File: config.mk
export PLATFORM = ihp-sg13g2
export DESIGN_NAME = mem_port_arbiter
export DESIGN_NICKNAME = d
export VERILOG_FILES = /design/src/rtl/riscv_mem_pkg.sv /design/src/rtl/lsu_align.sv /design/src/rtl/mem_port_arbiter.sv
export SDC_FILE = /design/constraint.sdc
export NUM_CORES = 1
export LEC_CHECK = 0
export ABC_AREA = 1
export BUFFER_PORTS_ARGS = -buffer_cell sg13g2_buf_2
export CAP_MARGIN = 40
export CORE_ASPECT_RATIO = 0.7
export CORE_MARGIN = 22
export CORE_UTILIZATION = 42
export CTS_BUF_LIST = sg13g2_buf_4 sg13g2_buf_8
export DETAILED_ROUTE_END_ITERATION = 12
export PLACE_DENSITY = 0.95
export SYNTH_ARGS = -nofsm -noshare
export SYNTH_HDL_FRONTEND = slang
export SYNTH_SLANG_ARGS = --single-unit
File: constraint.sdc
create_clock -name clk -period 1.35 [get_ports clk]
set_input_delay 0.135 -clock clk [delete_from_list [all_inputs] [get_ports clk]]
set_output_delay 0.135 -clock clk [all_outputs]
set_load 0.005 [all_outputs]
File: src/rtl/riscv_mem_pkg.sv
// Shared types for the unified-memory port arbiter.
// funct3 encodings, arbiter states and grant identifiers.
package riscv_mem_pkg;

  localparam logic [2:0] F3_B  = 3'b000;
  localparam logic [2:0] F3_H  = 3'b001;
  localparam logic [2:0] F3_W  = 3'b010;
  localparam logic [2:0] F3_BU = 3'b100;
  localparam logic [2:0] F3_HU = 3'b101;

  typedef enum logic [1:0] {
    IDLE,
    IF_RESP,
    D_RESP
  } state_t;

  typedef enum logic {
    GNT_IF,
    GNT_D
  } gnt_t;

endpackage

File: src/rtl/lsu_align.sv
// RV32I load/store lane steering, extension and access checks.
// Purely combinational; request side and response side are independent.
module lsu_align
  import riscv_mem_pkg::*;
(
  input  logic        we,
  input  logic [2:0]  funct3,
  input  logic [1:0]  addr,
  input  logic [31:0] wdata,
  output logic        err,
  output logic [3:0]  be,
  output logic [31:0] wdata_lane,
  input  logic [2:0]  ld_funct3,
  input  logic [1:0]  ld_addr,
  input  logic [31:0] rdata,
  output logic [31:0] ld_data
);

  logic [31:0] shifted;
  logic [7:0]  lane_b;
  logic [15:0] lane_h;

  always_comb begin
    err = 1'b0;
    case (funct3)
      F3_B:    err = 1'b0;
      F3_H:    err = addr[0];
      F3_W:    err = |addr;
      F3_BU:   err = we;
      F3_HU:   err = we | addr[0];
      default: err = 1'b1;
    endcase
  end

  always_comb begin
    be         = 4'b0000;
    wdata_lane = 32'h0;
    case (funct3[1:0])
      2'b00: begin
        be         = 4'b0001 << addr;
        wdata_lane = {4{wdata[7:0]}};
      end
      2'b01: begin
        be         = addr[1] ? 4'b1100 : 4'b0011;
        wdata_lane = {2{wdata[15:0]}};
      end
      default: begin
        be         = 4'b1111;
        wdata_lane = wdata;
      end
    endcase
  end

  assign shifted = rdata >> {ld_addr, 3'b000};
  assign lane_b  = shifted[7:0];
  assign lane_h  = ld_addr[1] ? rdata[31:16] : rdata[15:0];

  always_comb begin
    ld_data = 32'h0;
    case (ld_funct3)
      F3_B:    ld_data = {{24{lane_b[7]}}, lane_b};
      F3_H:    ld_data = {{16{lane_h[15]}}, lane_h};
      F3_W:    ld_data = rdata;
      F3_BU:   ld_data = {24'h0, lane_b};
      F3_HU:   ld_data = {16'h0, lane_h};
      default: ld_data = 32'h0;
    endcase
  end

endmodule

File: src/rtl/mem_port_arbiter.sv
// Round-robin arbiter sharing one single-port memory between
// instruction fetch and load/store, with 1-cycle read latency.
module mem_port_arbiter
  import riscv_mem_pkg::*;
#(
  parameter int AW = 11
) (
  input  logic          clk,
  input  logic          reset,
  input  logic          if_req,
  input  logic [31:0]   if_addr,
  output logic [31:0]   if_rdata,
  output logic          if_valid,
  input  logic          d_req,
  input  logic          d_we,
  input  logic [31:0]   d_addr,
  input  logic [2:0]    d_funct3,
  input  logic [31:0]   d_wdata,
  output logic [31:0]   d_rdata,
  output logic          d_valid,
  output logic          d_err,
  output logic [AW-1:0] mem_addr,
  output logic [3:0]    mem_we,
  output logic [31:0]   mem_wdata,
  input  logic [31:0]   mem_rdata
);

  state_t      state_q, state_d;
  gnt_t        last_q, last_d;
  logic        d_we_q, d_err_q;
  logic [2:0]  d_f3_q;
  logic [1:0]  d_lo_q;
  logic        gnt_if, gnt_d;
  logic        d_bad;
  logic [3:0]  be;
  logic [31:0] wlane, ld_data;

  lsu_align u_lsu (
    .we         (d_we),
    .funct3     (d_funct3),
    .addr       (d_addr[1:0]),
    .wdata      (d_wdata),
    .err        (d_bad),
    .be         (be),
    .wdata_lane (wlane),
    .ld_funct3  (d_f3_q),
    .ld_addr    (d_lo_q),
    .rdata      (mem_rdata),
    .ld_data    (ld_data)
  );

  // No grant while reset is held, so nothing reaches memory then.
  always_comb begin
    gnt_if = 1'b0;
    gnt_d  = 1'b0;
    if (state_q == IDLE && reset) begin
      if (if_req && d_req) begin
        gnt_if = (last_q == GNT_D);
        gnt_d  = (last_q == GNT_IF);
      end else begin
        gnt_if = if_req;
        gnt_d  = d_req;
      end
    end
  end

  always_comb begin
    state_d   = state_q;
    last_d    = last_q;
    mem_addr  = '0;
    mem_we    = 4'b0000;
    mem_wdata = 32'h0;
    if_rdata  = 32'h0;
    if_valid  = 1'b0;
    d_rdata   = 32'h0;
    d_valid   = 1'b0;
    d_err     = 1'b0;
    unique case (1'b1)
      gnt_if: begin
        mem_addr = if_addr[AW+1:2];
        state_d  = IF_RESP;
        last_d   = GNT_IF;
      end
      gnt_d: begin
        mem_addr = d_addr[AW+1:2];
        if (d_we && !d_bad) begin
          mem_we    = be;
          mem_wdata = wlane;
        end
        state_d = D_RESP;
        last_d  = GNT_D;
      end
      (state_q == IF_RESP): begin
        if_rdata = mem_rdata;
        if_valid = 1'b1;
        state_d  = IDLE;
      end
      (state_q == D_RESP): begin
        d_valid = 1'b1;
        d_err   = d_err_q;
        d_rdata = (d_err_q || d_we_q) ? 32'h0 : ld_data;
        state_d = IDLE;
      end
      default: ;
    endcase
  end

  always_ff @(posedge clk or negedge reset) begin
    if (!reset) begin
      state_q <= IDLE;
      last_q  <= GNT_D;
      d_we_q  <= 1'b0;
      d_err_q <= 1'b0;
      d_f3_q  <= 3'b000;
      d_lo_q  <= 2'b00;
    end else begin
      state_q <= state_d;
      last_q  <= last_d;
      if (gnt_d) begin
        d_we_q  <= d_we;
        d_err_q <= d_bad;
        d_f3_q  <= d_funct3;
        d_lo_q  <= d_addr[1:0];
      end
    end
  end

endmodule

File: ihp-sg13g2_excerpts/config.mk
# From ihp-sg13g2/config.mk (excerpt)
# A value set with ?= is a default, which the design's own settings replace.
export DONT_USE_CELLS += \
sg13g2_lgcp_1 \
sg13g2_sighold \
sg13g2_slgcp_1 \
sg13g2_dfrbp_2
export IO_PLACER_V ?= Metal2
export IO_PLACER_H ?= Metal3
export MIN_ROUTING_LAYER    ?= Metal2
export MAX_ROUTING_LAYER    ?= Metal5
File: ihp-sg13g2_excerpts/tech.lef
# From ihp-sg13g2/lef/sg13g2_tech.lef (excerpt)
LAYER Metal2
  TYPE ROUTING ;
  DIRECTION VERTICAL ;
  PITCH 0.48 ;
  WIDTH 0.20 ;
END Metal2
LAYER Metal3
  TYPE ROUTING ;
  DIRECTION HORIZONTAL ;
  PITCH 0.42 ;
  WIDTH 0.20 ;
END Metal3
LAYER Metal4
  TYPE ROUTING ;
  DIRECTION VERTICAL ;
  PITCH 0.48 ;
  WIDTH 0.20 ;
END Metal4
LAYER Metal5
  TYPE ROUTING ;
  DIRECTION HORIZONTAL ;
  PITCH 0.42 ;
  WIDTH 0.20 ;
END Metal5
# From ihp-sg13g2/lef/sg13g2_stdcell.lef (excerpt)
SITE CoreSite
  CLASS CORE ;
  SIZE 0.48 BY 3.78 ;
END CoreSite
File: ihp-sg13g2_excerpts/setRC.tcl
# From ihp-sg13g2/setRC.tcl (excerpt)
# kohm/um and pF/um, for estimates until the routed wires are extracted.
set_layer_rc -layer Metal2 -resistance 2.53519E-03 -capacitance 1.69121E-04
set_layer_rc -layer Metal3 -resistance 1.54329E-03 -capacitance 1.82832E-04
set_layer_rc -layer Metal4 -resistance 6.31424E-04 -capacitance 1.66454E-04
set_layer_rc -layer Metal5 -resistance 6.84051E-04 -capacitance 8.57431E-05
set_wire_rc -signal -resistance 2.07259E-03 -capacitance 1.73072E-04
set_wire_rc -clock -resistance 2.48603E-03 -capacitance 1.44812E-04
File: ihp-sg13g2_excerpts/cells.lib
/* An excerpt, not the whole library; the values are those that the flow read. It holds, for a
   selection of cell families, the type with the most total area after synthesis of run 1. It also
   covers part of the worst setup path after synthesis of run 1. Delay tables are given for some
   arcs of that path. The other tables are samples, cut to their first index points. Other cells,
   attributes and tables are omitted. */
/* ihp-sg13g2/lib/sg13g2_stdcell_typ_1p20V_25C.lib */
library (sg13g2_stdcell_typ_1p20V_25C) {
  delay_model : table_lookup;
  capacitive_load_unit (1,pf);
  leakage_power_unit : "1pW";
  time_unit : "1ns";
  voltage_unit : "1V";
  nom_temperature : 25;
  nom_voltage : 1.2;
  operating_conditions (sg13g2_stdcell_typ_1p20V_25C) {
    process : 1;
    temperature : 25;
    voltage : 1.2;
  }
  power_lut_template (POWER_7x7ds1) {
    variable_1 : input_transition_time;
    variable_2 : total_output_net_capacitance;
  }
  lu_table_template (TIMING_DELAY_7x7ds1) {
    variable_1 : input_net_transition;
    variable_2 : total_output_net_capacitance;
  }
  power_lut_template (passive_POWER_7x1ds1) {
    variable_1 : input_transition_time;
  }
  cell (sg13g2_a21oi_1) {
    area : 9.072;
    cell_leakage_power : 114.477;
    pin (Y) {
      direction : "output";
      function : "!((A1*A2)+B1)";
      max_capacitance : 0.3;
      timing () {
        related_pin : "A1";
        timing_sense : negative_unate;
        timing_type : combinational;
        cell_rise (TIMING_DELAY_7x7ds1) {
          index_1 ("0.0186, 0.0966, 0.174, 0.3294, 0.6408, 1.263, 2.5074");
          index_2 ("0.001, 0.0234, 0.039, 0.0648, 0.108, 0.18, 0.3");
          values ( \
            "0.0469102, 0.178703, 0.268736, 0.417645, 0.666346, 1.08112, 1.77306", \
            "0.0726478, 0.211162, 0.301619, 0.450773, 0.700058, 1.11469, 1.80719", \
            "0.0867366, 0.238452, 0.33006, 0.479457, 0.728737, 1.14493, 1.8359", \
            "0.104241, 0.286579, 0.384197, 0.536899, 0.787412, 1.20277, 1.8944", \
            "0.123357, 0.362764, 0.476565, 0.644055, 0.90416, 1.32262, 2.015", \
            "0.142695, 0.469674, 0.613915, 0.814119, 1.10644, 1.5496, 2.25152", \
            "0.167298, 0.610371, 0.806202, 1.06678, 1.42268, 1.93598, 2.69387" \
          );
        }
      }
      internal_power () {
        related_pin : "B1";
        rise_power (POWER_7x7ds1) {
          index_1 ("0.0186, 0.0966, 0.174");
          index_2 ("0.001, 0.0234");
          values ( \
            "0.00220478, 0.00264468", \
            "0.00214634, 0.00240001", \
            "0.00229774, 0.00232475" \
          );
        }
      }
    }
    pin (A1) {
      direction : "input";
      capacitance : 0.00301392;
    }
    pin (A2) {
      direction : "input";
      capacitance : 0.00304949;
    }
    pin (B1) {
      direction : "input";
      capacitance : 0.00287829;
    }
  }
  cell (sg13g2_dfrbpq_1) {
    area : 48.9888;
    cell_leakage_power : 510.516;
    pin (Q) {
      direction : "output";
      function : "IQ";
      max_capacitance : 0.3;
    }
    pin (CLK) {
      direction : "input";
      capacitance : 0.00276968;
      internal_power () {
        rise_power (passive_POWER_7x1ds1) {
          index_1 ("0.0186, 0.0966, 0.174");
          values ( \
            "0.0110468, 0.0106605, 0.0106869" \
          );
        }
      }
    }
    pin (D) {
      direction : "input";
      capacitance : 0.00141962;
    }
    pin (RESET_B) {
      direction : "input";
      capacitance : 0.00508666;
    }
    ff (IQ,IQN) {
      clear : "RESET_B'";
      clocked_on : "CLK";
      next_state : "D";
    }
  }
  cell (sg13g2_nand2_1) {
    area : 7.2576;
    cell_leakage_power : 81.2456;
    pin (Y) {
      direction : "output";
      function : "!(A*B)";
      max_capacitance : 0.3;
    }
    pin (A) {
      direction : "input";
      capacitance : 0.00288593;
    }
    pin (B) {
      direction : "input";
      capacitance : 0.00297812;
    }
  }
  cell (sg13g2_nand3_1) {
    area : 9.072;
    pin (Y) {
      direction : "output";
      function : "!(A*B*C)";
      max_capacitance : 0.3;
      timing () {
        related_pin : "B";
        timing_sense : negative_unate;
        timing_type : combinational;
        cell_rise (TIMING_DELAY_7x7ds1) {
          index_1 ("0.0186, 0.0966, 0.174, 0.3294, 0.6408, 1.263, 2.5074");
          index_2 ("0.001, 0.0234, 0.039, 0.0648, 0.108, 0.18, 0.3");
          values ( \
            "0.0295372, 0.0930953, 0.136422, 0.208544, 0.327595, 0.527243, 0.85908", \
            "0.057047, 0.136423, 0.18092, 0.252667, 0.372284, 0.571684, 0.903882", \
            "0.0721303, 0.171405, 0.220565, 0.294749, 0.414805, 0.614123, 0.946171", \
            "0.0919035, 0.226326, 0.287454, 0.373062, 0.500542, 0.702267, 1.03455", \
            "0.116275, 0.306293, 0.388494, 0.499949, 0.652717, 0.873069, 1.21365", \
            "0.142293, 0.409546, 0.527117, 0.676919, 0.880621, 1.15463, 1.53984", \
            "0.164137, 0.535143, 0.703779, 0.922972, 1.20536, 1.57533, 2.06682" \
          );
        }
      }
    }
    pin (A) {
      direction : "input";
      capacitance : 0.00287977;
    }
    pin (B) {
      direction : "input";
      capacitance : 0.00300949;
    }
    pin (C) {
      direction : "input";
      capacitance : 0.00297917;
    }
  }
  cell (sg13g2_nor2_2) {
    area : 10.8864;
    cell_leakage_power : 165.861;
    pin (Y) {
      direction : "output";
      function : "!(A+B)";
      max_capacitance : 0.3;
    }
    pin (A) {
      direction : "input";
      capacitance : 0.00580332;
    }
    pin (B) {
      direction : "input";
      capacitance : 0.00560432;
    }
  }
  cell (sg13g2_nor3_2) {
    area : 16.3296;
    pin (Y) {
      direction : "output";
      function : "!(A+B+C)";
      max_capacitance : 0.6;
      timing () {
        related_pin : "A";
        timing_sense : negative_unate;
        timing_type : combinational;
        cell_rise (TIMING_DELAY_7x7ds1) {
          index_1 ("0.0186, 0.0966, 0.174, 0.3294, 0.6408, 1.263, 2.5074");
          index_2 ("0.001, 0.0468, 0.078, 0.1296, 0.216, 0.36, 0.6");
          values ( \
            "0.0698204, 0.274513, 0.411829, 0.638429, 1.01783, 1.65016, 2.70379", \
            "0.0948904, 0.301871, 0.439684, 0.66699, 1.04692, 1.67923, 2.73304", \
            "0.109775, 0.323608, 0.461461, 0.688967, 1.06903, 1.70201, 2.75691", \
            "0.128533, 0.362803, 0.502901, 0.731004, 1.11134, 1.74478, 2.79978", \
            "0.149125, 0.428172, 0.57874, 0.814054, 1.19694, 1.83053, 2.88534", \
            "0.168562, 0.527175, 0.698296, 0.957682, 1.35908, 2.00138, 3.05584", \
            "0.199321, 0.666973, 0.881741, 1.18385, 1.63132, 2.31513, 3.39595" \
          );
        }
      }
    }
    pin (A) {
      direction : "input";
      capacitance : 0.00575969;
    }
    pin (B) {
      direction : "input";
      capacitance : 0.0057518;
    }
    pin (C) {
      direction : "input";
      capacitance : 0.00557185;
    }
  }
  cell (sg13g2_o21ai_1) {
    area : 9.072;
    cell_leakage_power : 126.64;
    pin (Y) {
      direction : "output";
      function : "!((A1+A2)*B1)";
      max_capacitance : 0.3;
    }
    pin (A1) {
      direction : "input";
      capacitance : 0.00337155;
    }
    pin (A2) {
      direction : "input";
      capacitance : 0.0033406;
    }
    pin (B1) {
      direction : "input";
      capacitance : 0.00320963;
    }
  }
}
Use of the excerpt's cells after synthesis of run 1

Instances and area:

| cell                          | number | area (µm²) |
|---|---|---|
| a21oi_1                       | 60     | 544.3 |
| dfrbpq_1                      | 10     | 489.9 |
| nand2_1                       | 64     | 464.5 |
| nor2_2                        | 31     | 337.5 |
| o21ai_1                       | 30     | 272.2 |
| nand3_1                       | 4      | 36.3 |
| nor3_2                        | 2      | 32.7 |
| types not in the excerpt (15) | 174    | 1423.7 |
| total                         | 375    | 3601.0 |

Cell delays on the worst setup path before layout of run 1

No wires, ideal clock.

Kind: reg-to-output
Launch clock arrival: 0.0000 ns

Arc by arc:

| cell     | pins     | edges        | input slew (ns) | load capacitance (pF) | cell delay (ns) | arrival at the output (ns) |
|---|---|---|---|---|---|---|
| dfrbpq_1 | CLK -> Q | rise -> fall | 0.0000          | 0.0204                | 0.1927          | 0.1927 |
| nor3_2   | A -> Y   | fall -> rise | 0.0700          | 0.0281                | 0.2084          | 0.4011 |
| nand2_2  | B -> Y   | rise -> fall | 0.2104          | 0.0058                | 0.0891          | 0.4902 |
| nand3_1  | B -> Y   | fall -> rise | 0.0516          | 0.0057                | 0.0559          | 0.5461 |
| nand2_2  | A -> Y   | rise -> fall | 0.0474          | 0.0218                | 0.0847          | 0.6308 |
| buf_4    | A -> X   | fall -> fall | 0.0791          | 0.0304                | 0.1121          | 0.7429 |
| a21oi_1  | A1 -> Y  | fall -> rise | 0.0395          | 0.0050                | 0.0776          | 0.8205 |

Arrival: 0.8205 ns
Required time: 1.2150 ns
Slack: 0.3945 ns

==> results_tabular.tex, run 1 <==
\begin{tabular}{lr}
\hline
Metric & Value \\
\hline
\multicolumn{2}{l}{\textbf{Yosys}} \\
Total of flip-flops plus latches after synthesis & 10 \\
Cell accounting for the most synthesized area & a21oi\_1 \\
Post-Syn Area per Cell & 9.60 µm² \\
Instance count of the mapped netlist & 375 \\
Ys flop type & dfrbpq\_1 \\
Area contributors post-synth & a21oi\_1 15\%, dfrbpq\_1 14\%, nand2\_1 13\% \\
Warnings, synthesis & 1 \\
Count of cell types in the netlist & 22 \\
Area share of the leading cell type in the synthesized netlist & 15.1\% \\
Portion of the post-synthesis area used by sequential elements & 13.6\% \\
Post-synth net total & 511 \\
Post-Syn Area & 3600 µm² \\
Top-count cell post-synth & nand2\_1 \\
Most numerous cell types in the synthesized netlist & 64 x nand2\_1, 60 x a21oi\_1, 48 x inv\_1 \\
\multicolumn{2}{l}{\textbf{Floorplanning}} \\
Die boundary height & 121 µm \\
Number of top-level pins & 250 \\
DIE WIDTH & 155 µm \\
Number of well taps & 0 \\
Total die area & 18,800 µm² \\
Initial Utilization & 43.2\% \\
Row count & 20 \\
Core region area & 8350 µm² \\
\multicolumn{2}{l}{\textbf{Timing}} \\
Slew of the pin with the lowest slew margin & 0.363 ns \\
Pins over their fanout limit & 0 \\
Final critical-path required period & 1.33 ns \\
Max-slew headroom & 85.5\% \\
Final hold violation count & 0 \\
Worst Hold Slack & 0.157 ns \\
Final clock skew & 0.000820 ns \\
Unrepaired setup endpoints after global routing & yes \\
Number of endpoints failing setup at the final stage & 0 \\
Final worst-path cycle share & 98.8\% \\
Final count of pins violating max slew & 0 \\
Peak Freq & 0.750 GHz \\
\multicolumn{2}{l}{\textbf{GRT}} \\
First-pass GRT wire length & 21.6 mm \\
GRT Total Usage & 10.2\% \\
Vias in the first global route & 3,086 \\
Initial antenna violation count & 0 \\
Maximum number of pins on one net before global-route repair & 9 \\
Leftover overflow at the end of global routing & 0 \\
\multicolumn{2}{l}{\textbf{Cells and area}} \\
Fraction of layout instances using a drive strength above 1 & 44.8\% \\
Number of antenna repair diodes & 0 \\
Total number of nets in the final design & 763 \\
Area used by multi-input combinational logic & 2590 µm² \\
End-of-flow core utilization & 71.1\% \\
Area growth syn-to-layout & 64.7\% \\
Filler cell count & 427 \\
Sequential cell area in the final layout & 497 µm² \\
\multicolumn{2}{l}{\textbf{Routing}} \\
Antenna violation net count after detailed routing & 0 \\
Routed wire length per instance & 25.2 µm \\
Drt pass-1 iters & 4 \\
Detailed-route DRC error count & 0 \\
Violation count after the first detailed-route iteration & 178 \\
Via density per instance & 5.30 \\
Routed Wire Length & 15.7 mm \\
Total number of vias & 3,311 \\
\multicolumn{2}{l}{\textbf{Run status}} \\
Result of the run & complete, no violations \\
\multicolumn{2}{l}{\textbf{Run}} \\
Maximum Capacitance Violations & 0 \\
\multicolumn{2}{l}{\textbf{Critical path}} \\
CP most frequent cell & buf\_8 \\
Worst endpoint data arrival time & 1.20 ns \\
Crit path max-delay cell type & dfrbpq\_2 \\
Ordered cell list for the critical path & inv\_2 > and3\_1 > nand2\_2 > inv\_4 > nand3\_1 > buf\_8 > buf\_8 > nor2\_2 > buf\_2 \\
Required time reported for the critical path endpoint & 1.22 ns \\
Setup crit end kind & output port \\
Biggest cell delay along the critical path & 0.19 ns \\
Crit Path Class & reg -> out \\
Crit-path max FO & 7 \\
Category of the worst setup path launch point & flop \\
\multicolumn{2}{l}{\textbf{Clock network}} \\
Clock-pin transition on the worst setup and hold timing paths & 0.04 ns \\
Cts bufs inserted & 3 \\
H-tree Lvls & 1 \\
TritonCTS Sinks & 10 \\
Number of buffers inserted for hold repair after clock tree synthesis & 0 \\
CTS tree & built \\
Clock latency on the worst-skew pair & 0.17 ns \\
CTS Buffer Depth & 2 \\
CTS root buffer & buf\_4 \\
\multicolumn{2}{l}{\textbf{Place}} \\
Final estimated routing congestion in global placement & 0.635 \\
DP HPWL & 13.4 mm \\
Number of buffers inserted by port buffering & 209 \\
\multicolumn{2}{l}{\textbf{Hold path}} \\
Hold Crit Class & in -> async \\
\multicolumn{2}{l}{\textbf{Power and ir drop}} \\
Maximum vdd ir drop & 0.00284 V \\
Pwr/cell area & 124 nW/µm² \\
Final Power & 736 µW \\
Leak pwr & 197 nW \\
\hline
\end{tabular}
layer usage:
layer   part of all wire [%]  global-route usage [%]  up-vias  wire, µm
Metal5                     0                       0        -         0
Metal4                   3.4                       0        0       536
Metal3                    45                    16.4      102      7140
Metal2                    51                    25.6     1485      8060
Metal1                     -                       -     1724         -
registers in the layout, summed over array words and instances (netlist names):
name,count
d_lo_q,2
d_err_q,1
state_q,2
d_we_q,1
d_f3_q,3
last_q,1
cell families (layout without fill, tap and decap cells):
group / count (synthesis) / in the layout / synth area share [%]
simple gates: 174 / 174 / 40.8
compound gates: 114 / 114 / 30.7
buf+inv: 77 / 327 / 14.9
flops: 10 / 10 / 13.6
report_power, final:
part           switching, mW  internal, mW  total [mW]
logic                  0.111         0.110       0.221
registers                  0         0.371       0.371
clock network         0.0629        0.0815       0.144
layout make-up:
type,instances,area share (%)
clock buffer,3,0.734
sequential,10,8.38
timing repair buffer,272,42.2
inverter,52,5.02
multi-input combinational,288,43.6
cell usage in the layout (no fill, tap or decap), drive strengths merged:
master | Yosys | final
buf | 25 | 275
nor2 | 76 | 76
nand2 | 68 | 68
a21oi | 60 | 60
inv | 52 | 52
o21ai | 30 | 30
nor2b | 19 | 19
a22oi | 16 | 16
dfrbpq | 10 | 10
a221oi | 7 | 7
nand3 | 4 | 4
nor3 | 4 | 4
nand3b | 2 | 2
and3 | 1 | 1
a21o | 1 | 1
path summary, 6_finish.rpt:
kind / startpoint / end / cells past startpoint / slack, ns
worst min register to register: d_we_q$_DFFE_PN0P_ / d_we_q$_DFFE_PN0P_ / 2 / 0.32
worst max register to register: state_q[1]$_DFFE_PN0P_ / d_we_q$_DFFE_PN0P_ / 11 / 0.04
worst max-delay path: state_q[1]$_DFFE_PN0P_ / mem_wdata[26] / 9 / 0.02
max in group asynchronous: reset / d_err_q$_DFFE_PN0P_ / 2 / 0.90
worst min-delay path: reset / state_q[1]$_DFFE_PN0P_ / 1 / 0.16
min in group clk: d_funct3[2] / d_f3_q[2]$_DFFE_PN0P_ / 3 / 0.16
critical path: cells and delay by family (launching register included):
family | cells | cell delay, ns
flops | 1 | 0.19
simple gates | 4 | 0.43
buf+inv | 5 | 0.41
through the flow:
stage / TNS (ns) / worst slack (ns) / instance area (µm²) / std cells
floorplan: 0 / 0.394 / 3600 / 375
global placement: 0 / 0.138 / 5570 / 600
detailed placement: 0 / 0.0892 / 5570 / 600
CTS: -0.393 / -0.0296 / 5640 / 605
global route: -2.11 / -0.0805 / 5930 / 625
finish: 0 / 0.0163 / 5930 / 625
timing repair:
item | CTS | global route
gates resized for setup | 3 | 32
setup buffers | 2 | 20
endpoints found under the setup margin | 42 | 74
pin swaps | 1 | 4
Note: power is estimated with default switching activity, not from simulation.
==> inputs of run 2 (changes only) <==
CELL_PAD_IN_SITES_DETAIL_PLACEMENT = 1   (was not set)
CELL_PAD_IN_SITES_GLOBAL_PLACEMENT = 2   (was not set)
CORE_UTILIZATION = 18   (was 42)
MAX_ROUTING_LAYER = Metal4   (was not set)
PLACE_DENSITY = 0.93   (was 0.95)
==> results_tabular.tex, run 2 (synthesis gave the netlist of run 1 again) <==
\begin{tabular}{lr}
\hline
Metric & Value \\
\hline
\multicolumn{2}{l}{\textbf{Routing}} \\
Drt pass-1 iters & 4 (unchanged) \\
Violation count after the first detailed-route iteration & 132 (was 178) \\
Detailed-route DRC error count & 0 (unchanged) \\
Via density per instance & 5.35 (was 5.30) \\
Routed wire length per instance & 29.6 µm (was 25.2 µm) \\
Total number of vias & 3,311 (unchanged) \\
Antenna violation net count after detailed routing & 0 (unchanged) \\
Routed Wire Length & 18.3 mm (was 15.7 mm) \\
\multicolumn{2}{l}{\textbf{Critical path}} \\
Crit Path Class & reg -> out (unchanged) \\
Category of the worst setup path launch point & flop (unchanged) \\
Setup crit end kind & output port (unchanged) \\
Crit path max-delay cell type & dfrbpq\_1 (was dfrbpq\_2) \\
R2R depth & 8 (was 11) \\
Required time reported for the critical path endpoint & 1.22 ns (about the same) \\
Biggest cell delay along the critical path & 0.18 ns (was 0.19 ns) \\
Worst endpoint data arrival time & 1.10 ns (was 1.20 ns) \\
Ordered cell list for the critical path & inv\_2 > and3\_1 > nand2\_2 > inv\_2 > nand3\_1 > buf\_8 > buf\_4 > nor2\_2 > buf\_2 (was inv\_2 > and3\_1 > nand2\_2 > inv\_4 > nand3\_1 > buf\_8 > buf\_8 > nor2\_2 > buf\_2) \\
CP most frequent cell & inv\_2 (was buf\_8) \\
Crit-path max FO & 8 (was 7) \\
\multicolumn{2}{l}{\textbf{Power and ir drop}} \\
Leak pwr & 837 nW (was 197 nW) \\
Pwr/cell area & 143 nW/µm² (was 124 nW/µm²) \\
Maximum vdd ir drop & 0.00242 V (was 0.00284 V) \\
Final Power & 838 µW (was 736 µW) \\
\multicolumn{2}{l}{\textbf{Run status}} \\
Result of the run & complete, no violations (unchanged) \\
\multicolumn{2}{l}{\textbf{Timing}} \\
Peak Freq & 0.807 GHz (was 0.750 GHz) \\
Max-slew headroom & 91.2\% (was 85.5\%) \\
Final critical-path required period & 1.24 ns (was 1.33 ns) \\
Final clock skew & 0.00105 ns (was 0.000820 ns) \\
Pins over their fanout limit & 0 (unchanged) \\
Final count of pins violating max slew & 0 (unchanged) \\
Slew of the pin with the lowest slew margin & 0.220 ns (was 0.363 ns) \\
Number of endpoints failing setup at the final stage & 0 (unchanged) \\
Final hold violation count & 0 (unchanged) \\
Final worst-path cycle share & 91.8\% (was 98.8\%) \\
\multicolumn{2}{l}{\textbf{Clock network}} \\
TritonCTS Sinks & 10 (unchanged) \\
CTS tree & built (unchanged) \\
Number of buffers inserted for hold repair after clock tree synthesis & 0 (unchanged) \\
Clock latency on the worst-skew pair & 0.12 ns (was 0.17 ns) \\
Cts bufs inserted & 3 (unchanged) \\
H-tree Lvls & 1 (unchanged) \\
CTS root buffer & buf\_8 (was buf\_4) \\
Clock-pin transition on the worst setup and hold timing paths & 0.03 ns (was 0.04 ns) \\
CTS Buffer Depth & 2 (unchanged) \\
\multicolumn{2}{l}{\textbf{Cells and area}} \\
End-of-flow core utilization & 29.5\% (was 71.1\%) \\
Most used cells in the layout excluding fill and tap cells & 215 x buf\_2, 64 x nand2\_1, 60 x a21oi\_1 (was 218 x buf\_2, 64 x nand2\_1, 60 x a21oi\_1) \\
Top flop regs & d\_f3\_q x3, d\_lo\_q x2, state\_q x2 (unchanged) \\
Area growth syn-to-layout & 62.2\% (was 64.7\%) \\
Number of antenna repair diodes & 0 (unchanged) \\
Total number of nets in the final design & 757 (was 763) \\
Number of flip-flops under the largest register name & 3 (unchanged) \\
Most flops, register & d\_f3\_q (unchanged) \\
Most common library cell in the layout ignoring fill and taps & buf\_2 (unchanged) \\
Fraction of layout instances using a drive strength above 1 & 43.6\% (was 44.8\%) \\
Final cell count without fillers & 619 (was 625) \\
Post-route cell area & 5840 µm² (was 5930 µm²) \\
Filler cell count & 1,636 (was 427) \\
\multicolumn{2}{l}{\textbf{Place}} \\
DP HPWL & 16.3 mm (was 13.4 mm) \\
Final estimated routing congestion in global placement & 0.776 (was 0.635) \\
Cell Count Post-Placement & 605 (was 600) \\
Number of buffers inserted by port buffering & 209 (unchanged) \\
Placed cell areas & 5600 µm² (was 5570 µm²) \\
\multicolumn{2}{l}{\textbf{GRT}} \\
First-pass GRT wire length & 26.6 mm (was 21.6 mm) \\
GRT Total Usage & 9.36\% (was 10.2\%) \\
Initial antenna violation count & 0 (unchanged) \\
Leftover overflow at the end of global routing & 0 (unchanged) \\
Vias in the first global route & 3,545 (was 3,086) \\
Maximum number of pins on one net before global-route repair & 9 (unchanged) \\
\multicolumn{2}{l}{\textbf{Floorplanning}} \\
Number of top-level pins & 250 (unchanged) \\
Core region area & 19,800 µm² (was 8350 µm²) \\
Total die area & 34,600 µm² (was 18,800 µm²) \\
Die boundary height & 162 µm (was 121 µm) \\
DIE WIDTH & 213 µm (was 155 µm) \\
Number of well taps & 0 (unchanged) \\
Row count & 31 (was 20) \\
Initial Utilization & 18.2\% (was 43.2\%) \\
\multicolumn{2}{l}{\textbf{Hold path}} \\
Hold Crit Class & in -> async (unchanged) \\
\multicolumn{2}{l}{\textbf{Run}} \\
Maximum Capacitance Violations & 0 (unchanged) \\
\hline
\end{tabular}
-- run 2: changes by cell type in the layout (fill, tap and decap cells not counted) --
| cell | delta |
|---|---|
| nor2_1 | +4 |
| nor2_2 | -4 |
| buf_8 | -1 |
| buf_1 | -2 |
| inv_4 | -2 |
| dfrbpq_1 | +2 |
| buf_2 | -3 |
| inv_2 | +2 |
| dfrbpq_2 | -2 |
-- run 2: metal layers --
layer	global-route usage, %	wire (µm)
Metal2	16.6	9580
Metal3	10.9	8390
Metal4	0.0652	372
Metal5	-	0
-- run 2: worst paths after layout --
kind / from / end / slack [ns]
min reg2reg: d_err_q$_DFFE_PN0P_ / d_err_q$_DFFE_PN0P_ / 0.31
max reg2reg: state_q[1]$_DFFE_PN0P_ / d_lo_q[0]$_DFFE_PN0P_ / 0.31
max in group asynchronous: reset / d_f3_q[0]$_DFFE_PN0P_ / 0.87
max: state_q[1]$_DFFE_PN0P_ / mem_wdata[29] / 0.11
min: reset / last_q$_DFFE_PN1P_ / 0.20
min in group clk: d_we / d_we_q$_DFFE_PN0P_ / 0.21
-- run 2: layout make-up --
class	instances	area [µm²]	area share, %
clock buffers	3	70.8	1.21
multi-input cells	288	2570	44.1
repair buffers	266	2410	41.3
inverters	52	290	4.97
flip-flops and latches	10	494	8.45
-- run 2: metrics by stage --
stage | worst slack, ns | hold WS [ns] | TNS (ns)
final | 0.111 | 0.199 | 0
after detailed placement | 0.116 | 0.297 | 0
after global placement | 0.144 | 0.285 | 0
after global routing | -0.0149 | 0.201 | -0.0458
after floorplan | 0.394 | 0.232 | 0
after CTS | 0.00605 | 0.196 | 0
-- run 2: critical path: cells and delay by family, from the launching register on --
family	cells	cell delay, ns
AND/OR/NAND/NOR	4	0.38
buffers and inverters	5	0.42
flip-flops	1	0.18
-- run 2: timing repair --
| action | CTS | global route |
|---|---|---|
| pin swaps | 0 | 2 |
| gates resized for setup | 3 | 16 |
| setup endpoints to repair | 18 | 69 |
| setup buffers | 0 | 11 |
-- run 2: where the power goes --
| group | internal, mW | switching, mW | total (mW) |
|---|---|---|---|
| sequential | 0.371 | 0 | 0.371 |
| combinational | 0.111 | 0.116 | 0.227 |
| clock | 0.163 | 0.0752 | 0.239 |
| total | 0.646 | 0.191 | 0.838 |
==> inputs of run 3 (changes only) <==
ABC_AREA = not set   (was 1)
CORE_UTILIZATION = 20   (was 18)
PLACE_DENSITY = 0.94   (was 0.93)
==> results_tabular.tex, run 3 <==
\begin{tabular}{lr}
\hline
Metric & Value \\
\hline
\multicolumn{2}{l}{\textbf{Floorplanning}} \\
DIE WIDTH & 209 µm (was 213 µm) \\
Total die area & 33,400 µm² (was 34,600 µm²) \\
Die boundary height & 160 µm (was 162 µm) \\
Number of top-level pins & 250 (unchanged) \\
Initial Utilization & 20.4\% (was 18.2\%) \\
Row count & 30 (was 31) \\
Core region area & 18,700 µm² (was 19,800 µm²) \\
Number of well taps & 0 (unchanged) \\
\multicolumn{2}{l}{\textbf{Clock network}} \\
CTS Buffer Depth & 2 (unchanged) \\
Clock-pin transition on the worst setup and hold timing paths & 0.02 ns (was 0.03 ns) \\
H-tree Lvls & 1 (unchanged) \\
CTS tree & built (unchanged) \\
Number of buffers inserted for hold repair after clock tree synthesis & 0 (unchanged) \\
CTS root buffer & buf\_8 (unchanged) \\
Clock latency on the worst-skew pair & 0.12 ns (about the same) \\
Cts bufs inserted & 3 (unchanged) \\
TritonCTS Sinks & 10 (unchanged) \\
\multicolumn{2}{l}{\textbf{Routing}} \\
Drt pass-1 iters & 4 (unchanged) \\
Via density per instance & 5.69 (was 5.35) \\
Antenna violation net count after detailed routing & 0 (unchanged) \\
Routed Wire Length & 18.1 mm (was 18.3 mm) \\
Violation count after the first detailed-route iteration & 171 (was 132) \\
Routed wire length per instance & 32.6 µm (was 29.6 µm) \\
Total number of vias & 3,171 (was 3,311) \\
Detailed-route DRC error count & 0 (unchanged) \\
\multicolumn{2}{l}{\textbf{Cells and area}} \\
Filler cell count & 1,495 (was 1,636) \\
Number of antenna repair diodes & 0 (unchanged) \\
Final cell count without fillers & 557 (was 619) \\
Number of flip-flops under the largest register name & 3 (unchanged) \\
Most flops, register & d\_f3\_q (unchanged) \\
Area growth syn-to-layout & 54.4\% (was 62.2\%) \\
Most used cells in the layout excluding fill and tap cells & 217 x buf\_2, 44 x and2\_1, 31 x nand2\_1 (was 215 x buf\_2, 64 x nand2\_1, 60 x a21oi\_1) \\
Post-route cell area & 5910 µm² (was 5840 µm²) \\
Total number of nets in the final design & 695 (was 757) \\
Fraction of layout instances using a drive strength above 1 & 47.0\% (was 43.6\%) \\
Most common library cell in the layout ignoring fill and taps & buf\_2 (unchanged) \\
Top flop regs & d\_f3\_q x3, d\_lo\_q x2, state\_q x2 (unchanged) \\
\multicolumn{2}{l}{\textbf{Timing}} \\
Final critical-path required period & 1.28 ns (was 1.24 ns) \\
Final critical-path setup slack & 0.0695 ns (was 0.111 ns) \\
Number of endpoints failing setup at the final stage & 0 (unchanged) \\
Final count of pins violating max slew & 0 (unchanged) \\
Final clock skew & 0.000820 ns (was 0.00105 ns) \\
Final hold violation count & 0 (unchanged) \\
Worst Hold Slack & 0.209 ns (was 0.199 ns) \\
Unrepaired setup endpoints after global routing & yes \\
Peak Freq & 0.781 GHz (was 0.807 GHz) \\
Max-slew headroom & 85.3\% (was 91.2\%) \\
TNS Setup & 0 ns (unchanged) \\
Pins over their fanout limit & 0 (unchanged) \\
Final worst-path cycle share & 94.9\% (was 91.8\%) \\
Slew of the pin with the lowest slew margin & 0.370 ns (was 0.220 ns) \\
\multicolumn{2}{l}{\textbf{Yosys}} \\
Post-synth net total & 465 (was 511) \\
Most numerous cell types in the synthesized netlist & 44 x and2\_1, 31 x nand2\_1, 22 x mux2\_1 (was 64 x nand2\_1, 60 x a21oi\_1, 48 x inv\_1) \\
Instance count of the mapped netlist & 329 (was 375) \\
Post-Syn Area per Cell & 11.6 µm² (was 9.60 µm²) \\
Warnings, synthesis & 1 (unchanged) \\
Area share of the leading cell type in the synthesized netlist & 12.8\% (was 15.1\%) \\
Ys flop type & dfrbpq\_1 (unchanged) \\
Portion of the post-synthesis area used by sequential elements & 12.8\% (was 13.6\%) \\
Count of cell types in the netlist & 31 (was 22) \\
Post-Syn Area & 3830 µm² (was 3600 µm²) \\
Area contributors post-synth & dfrbpq\_1 13\%, and2\_1 10\%, mux2\_1 10\% (was a21oi\_1 15\%, dfrbpq\_1 14\%, nand2\_1 13\%) \\
Cell accounting for the most synthesized area & dfrbpq\_1 (was a21oi\_1) \\
Top-count cell post-synth & and2\_1 (was nand2\_1) \\
Total of flip-flops plus latches after synthesis & 10 (unchanged) \\
\multicolumn{2}{l}{\textbf{Place}} \\
Cell Count Post-Placement & 544 (was 605) \\
Placement Setup Slack & 0.0240 ns (was 0.116 ns) \\
DP HPWL & 16.0 mm (was 16.3 mm) \\
Placed cell areas & 5640 µm² (was 5600 µm²) \\
Number of buffers inserted by port buffering & 209 (unchanged) \\
Final estimated routing congestion in global placement & 0.777 (was 0.776) \\
\multicolumn{2}{l}{\textbf{Hold path}} \\
Hold Crit Class & in -> reg (was in -> async) \\
\multicolumn{2}{l}{\textbf{GRT}} \\
Leftover overflow at the end of global routing & 0 (unchanged) \\
Maximum number of pins on one net before global-route repair & 9 (unchanged) \\
GRT Total Usage & 9.55\% (was 9.36\%) \\
First-pass GRT wire length & 26.3 mm (was 26.6 mm) \\
Initial antenna violation count & 0 (unchanged) \\
Vias in the first global route & 3,378 (was 3,545) \\
\multicolumn{2}{l}{\textbf{Power and ir drop}} \\
Pwr/cell area & 145 nW/µm² (was 143 nW/µm²) \\
Maximum vdd ir drop & 0.00154 V (was 0.00242 V) \\
Leak pwr & 782 nW (was 837 nW) \\
\multicolumn{2}{l}{\textbf{Critical path}} \\
Crit-path max FO & 5 (was 8) \\
Required time reported for the critical path endpoint & 1.22 ns (about the same) \\
Crit Path Class & reg -> out (unchanged) \\
Worst endpoint data arrival time & 1.15 ns (was 1.10 ns) \\
Category of the worst setup path launch point & flop (unchanged) \\
Setup crit end kind & output port (unchanged) \\
\multicolumn{2}{l}{\textbf{Run}} \\
Maximum Capacitance Violations & 0 (unchanged) \\
\multicolumn{2}{l}{\textbf{Run status}} \\
Result of the run & complete, no violations (unchanged) \\
\hline
\end{tabular}
## run 3: cell types whose count changed in the layout (fill, tap and decap cells not counted), sizes merged, moves of 9 or more
cell,delta
a21o,+18
a21oi,-35
and2,+44
buf,-12
inv,-37
mux2,+22
nand2,-37
nand2b,+18
nand3,+9
nor2,-48
o21ai,-19
## run 3: metrics by stage
stage	total power, mW	util (%)
after detailed placement	0.622	30.1
after floorplan	0.476	-
after global placement	0.609	30.1
after CTS	0.860	30.7
final	0.856	31.6
after global routing	0.892	31.6
## run 3: path summary, 6_finish.rpt
path | from | to | slack [ns] | cells past startpoint
setup / recovery | state_q[1]$_DFFE_PN0P_ | mem_wdata[9] | 0.07 | 7
hold / removal | d_funct3[2] | d_f3_q[2]$_DFFE_PN0P_ | 0.21 | 3
setup reg to reg | state_q[1]$_DFFE_PN0P_ | d_lo_q[0]$_DFFE_PN0P_ | 0.24 | 5
hold reg to reg | last_q$_DFFE_PN1P_ | last_q$_DFFE_PN1P_ | 0.33 | 2
max in group asynchronous | reset | d_f3_q[1]$_DFFE_PN0P_ | 0.83 | 2
min in group asynchronous | reset | state_q[0]$_DFFE_PN0P_ | 0.22 | 1
## run 3: cell type report
| cell class | count | area, µm² | share of cell area, % |
|---|---|---|---|
| repair buffers | 254 | 2350 | 39.7 |
| inverters | 15 | 81.6 | 1.38 |
| clock buffers | 3 | 70.8 | 1.20 |
| multi-input cells | 275 | 2920 | 49.3 |
| flip-flops and latches | 10 | 497 | 8.41 |
## run 3: cells by family after synthesis
group           after synthesis  synth area share [%]
buf+inv                      44                  11.4
simple gates                174                  42.1
xor+xnor                      1                 0.379
flops                        10                  12.8
mux                          23                  11.4
compound gates               77                  21.9
## run 3: power by group
group	internal, mW	switching [mW]
clock network	0.163	0.0710
registers	0.385	0
logic	0.119	0.118
total	0.667	0.189
## run 3: repair_timing
item,in CTS,in global routing
pin swaps,3,4
setup buffers,2,8
resized for setup,8,17
setup endpoints to repair,59,64
## run 3: critical path, stage by stage, from the launching register on
cell and delay (ns):
dfrbpq_2 0.20, nor2_2 0.08, and4_2 0.22, nand4_1 0.12, buf_4 0.13, buf_8 0.08, a21oi_1 0.08, buf_2 0.10
## run 3: metal layers
metal   global-route usage [%]  wire [µm]  vias up
Metal5                       -          0        -
Metal4                       0        260        0
Metal3                    10.9       7890       50
Metal2                    17.3       9980     1531
Metal1                       -          -     1590
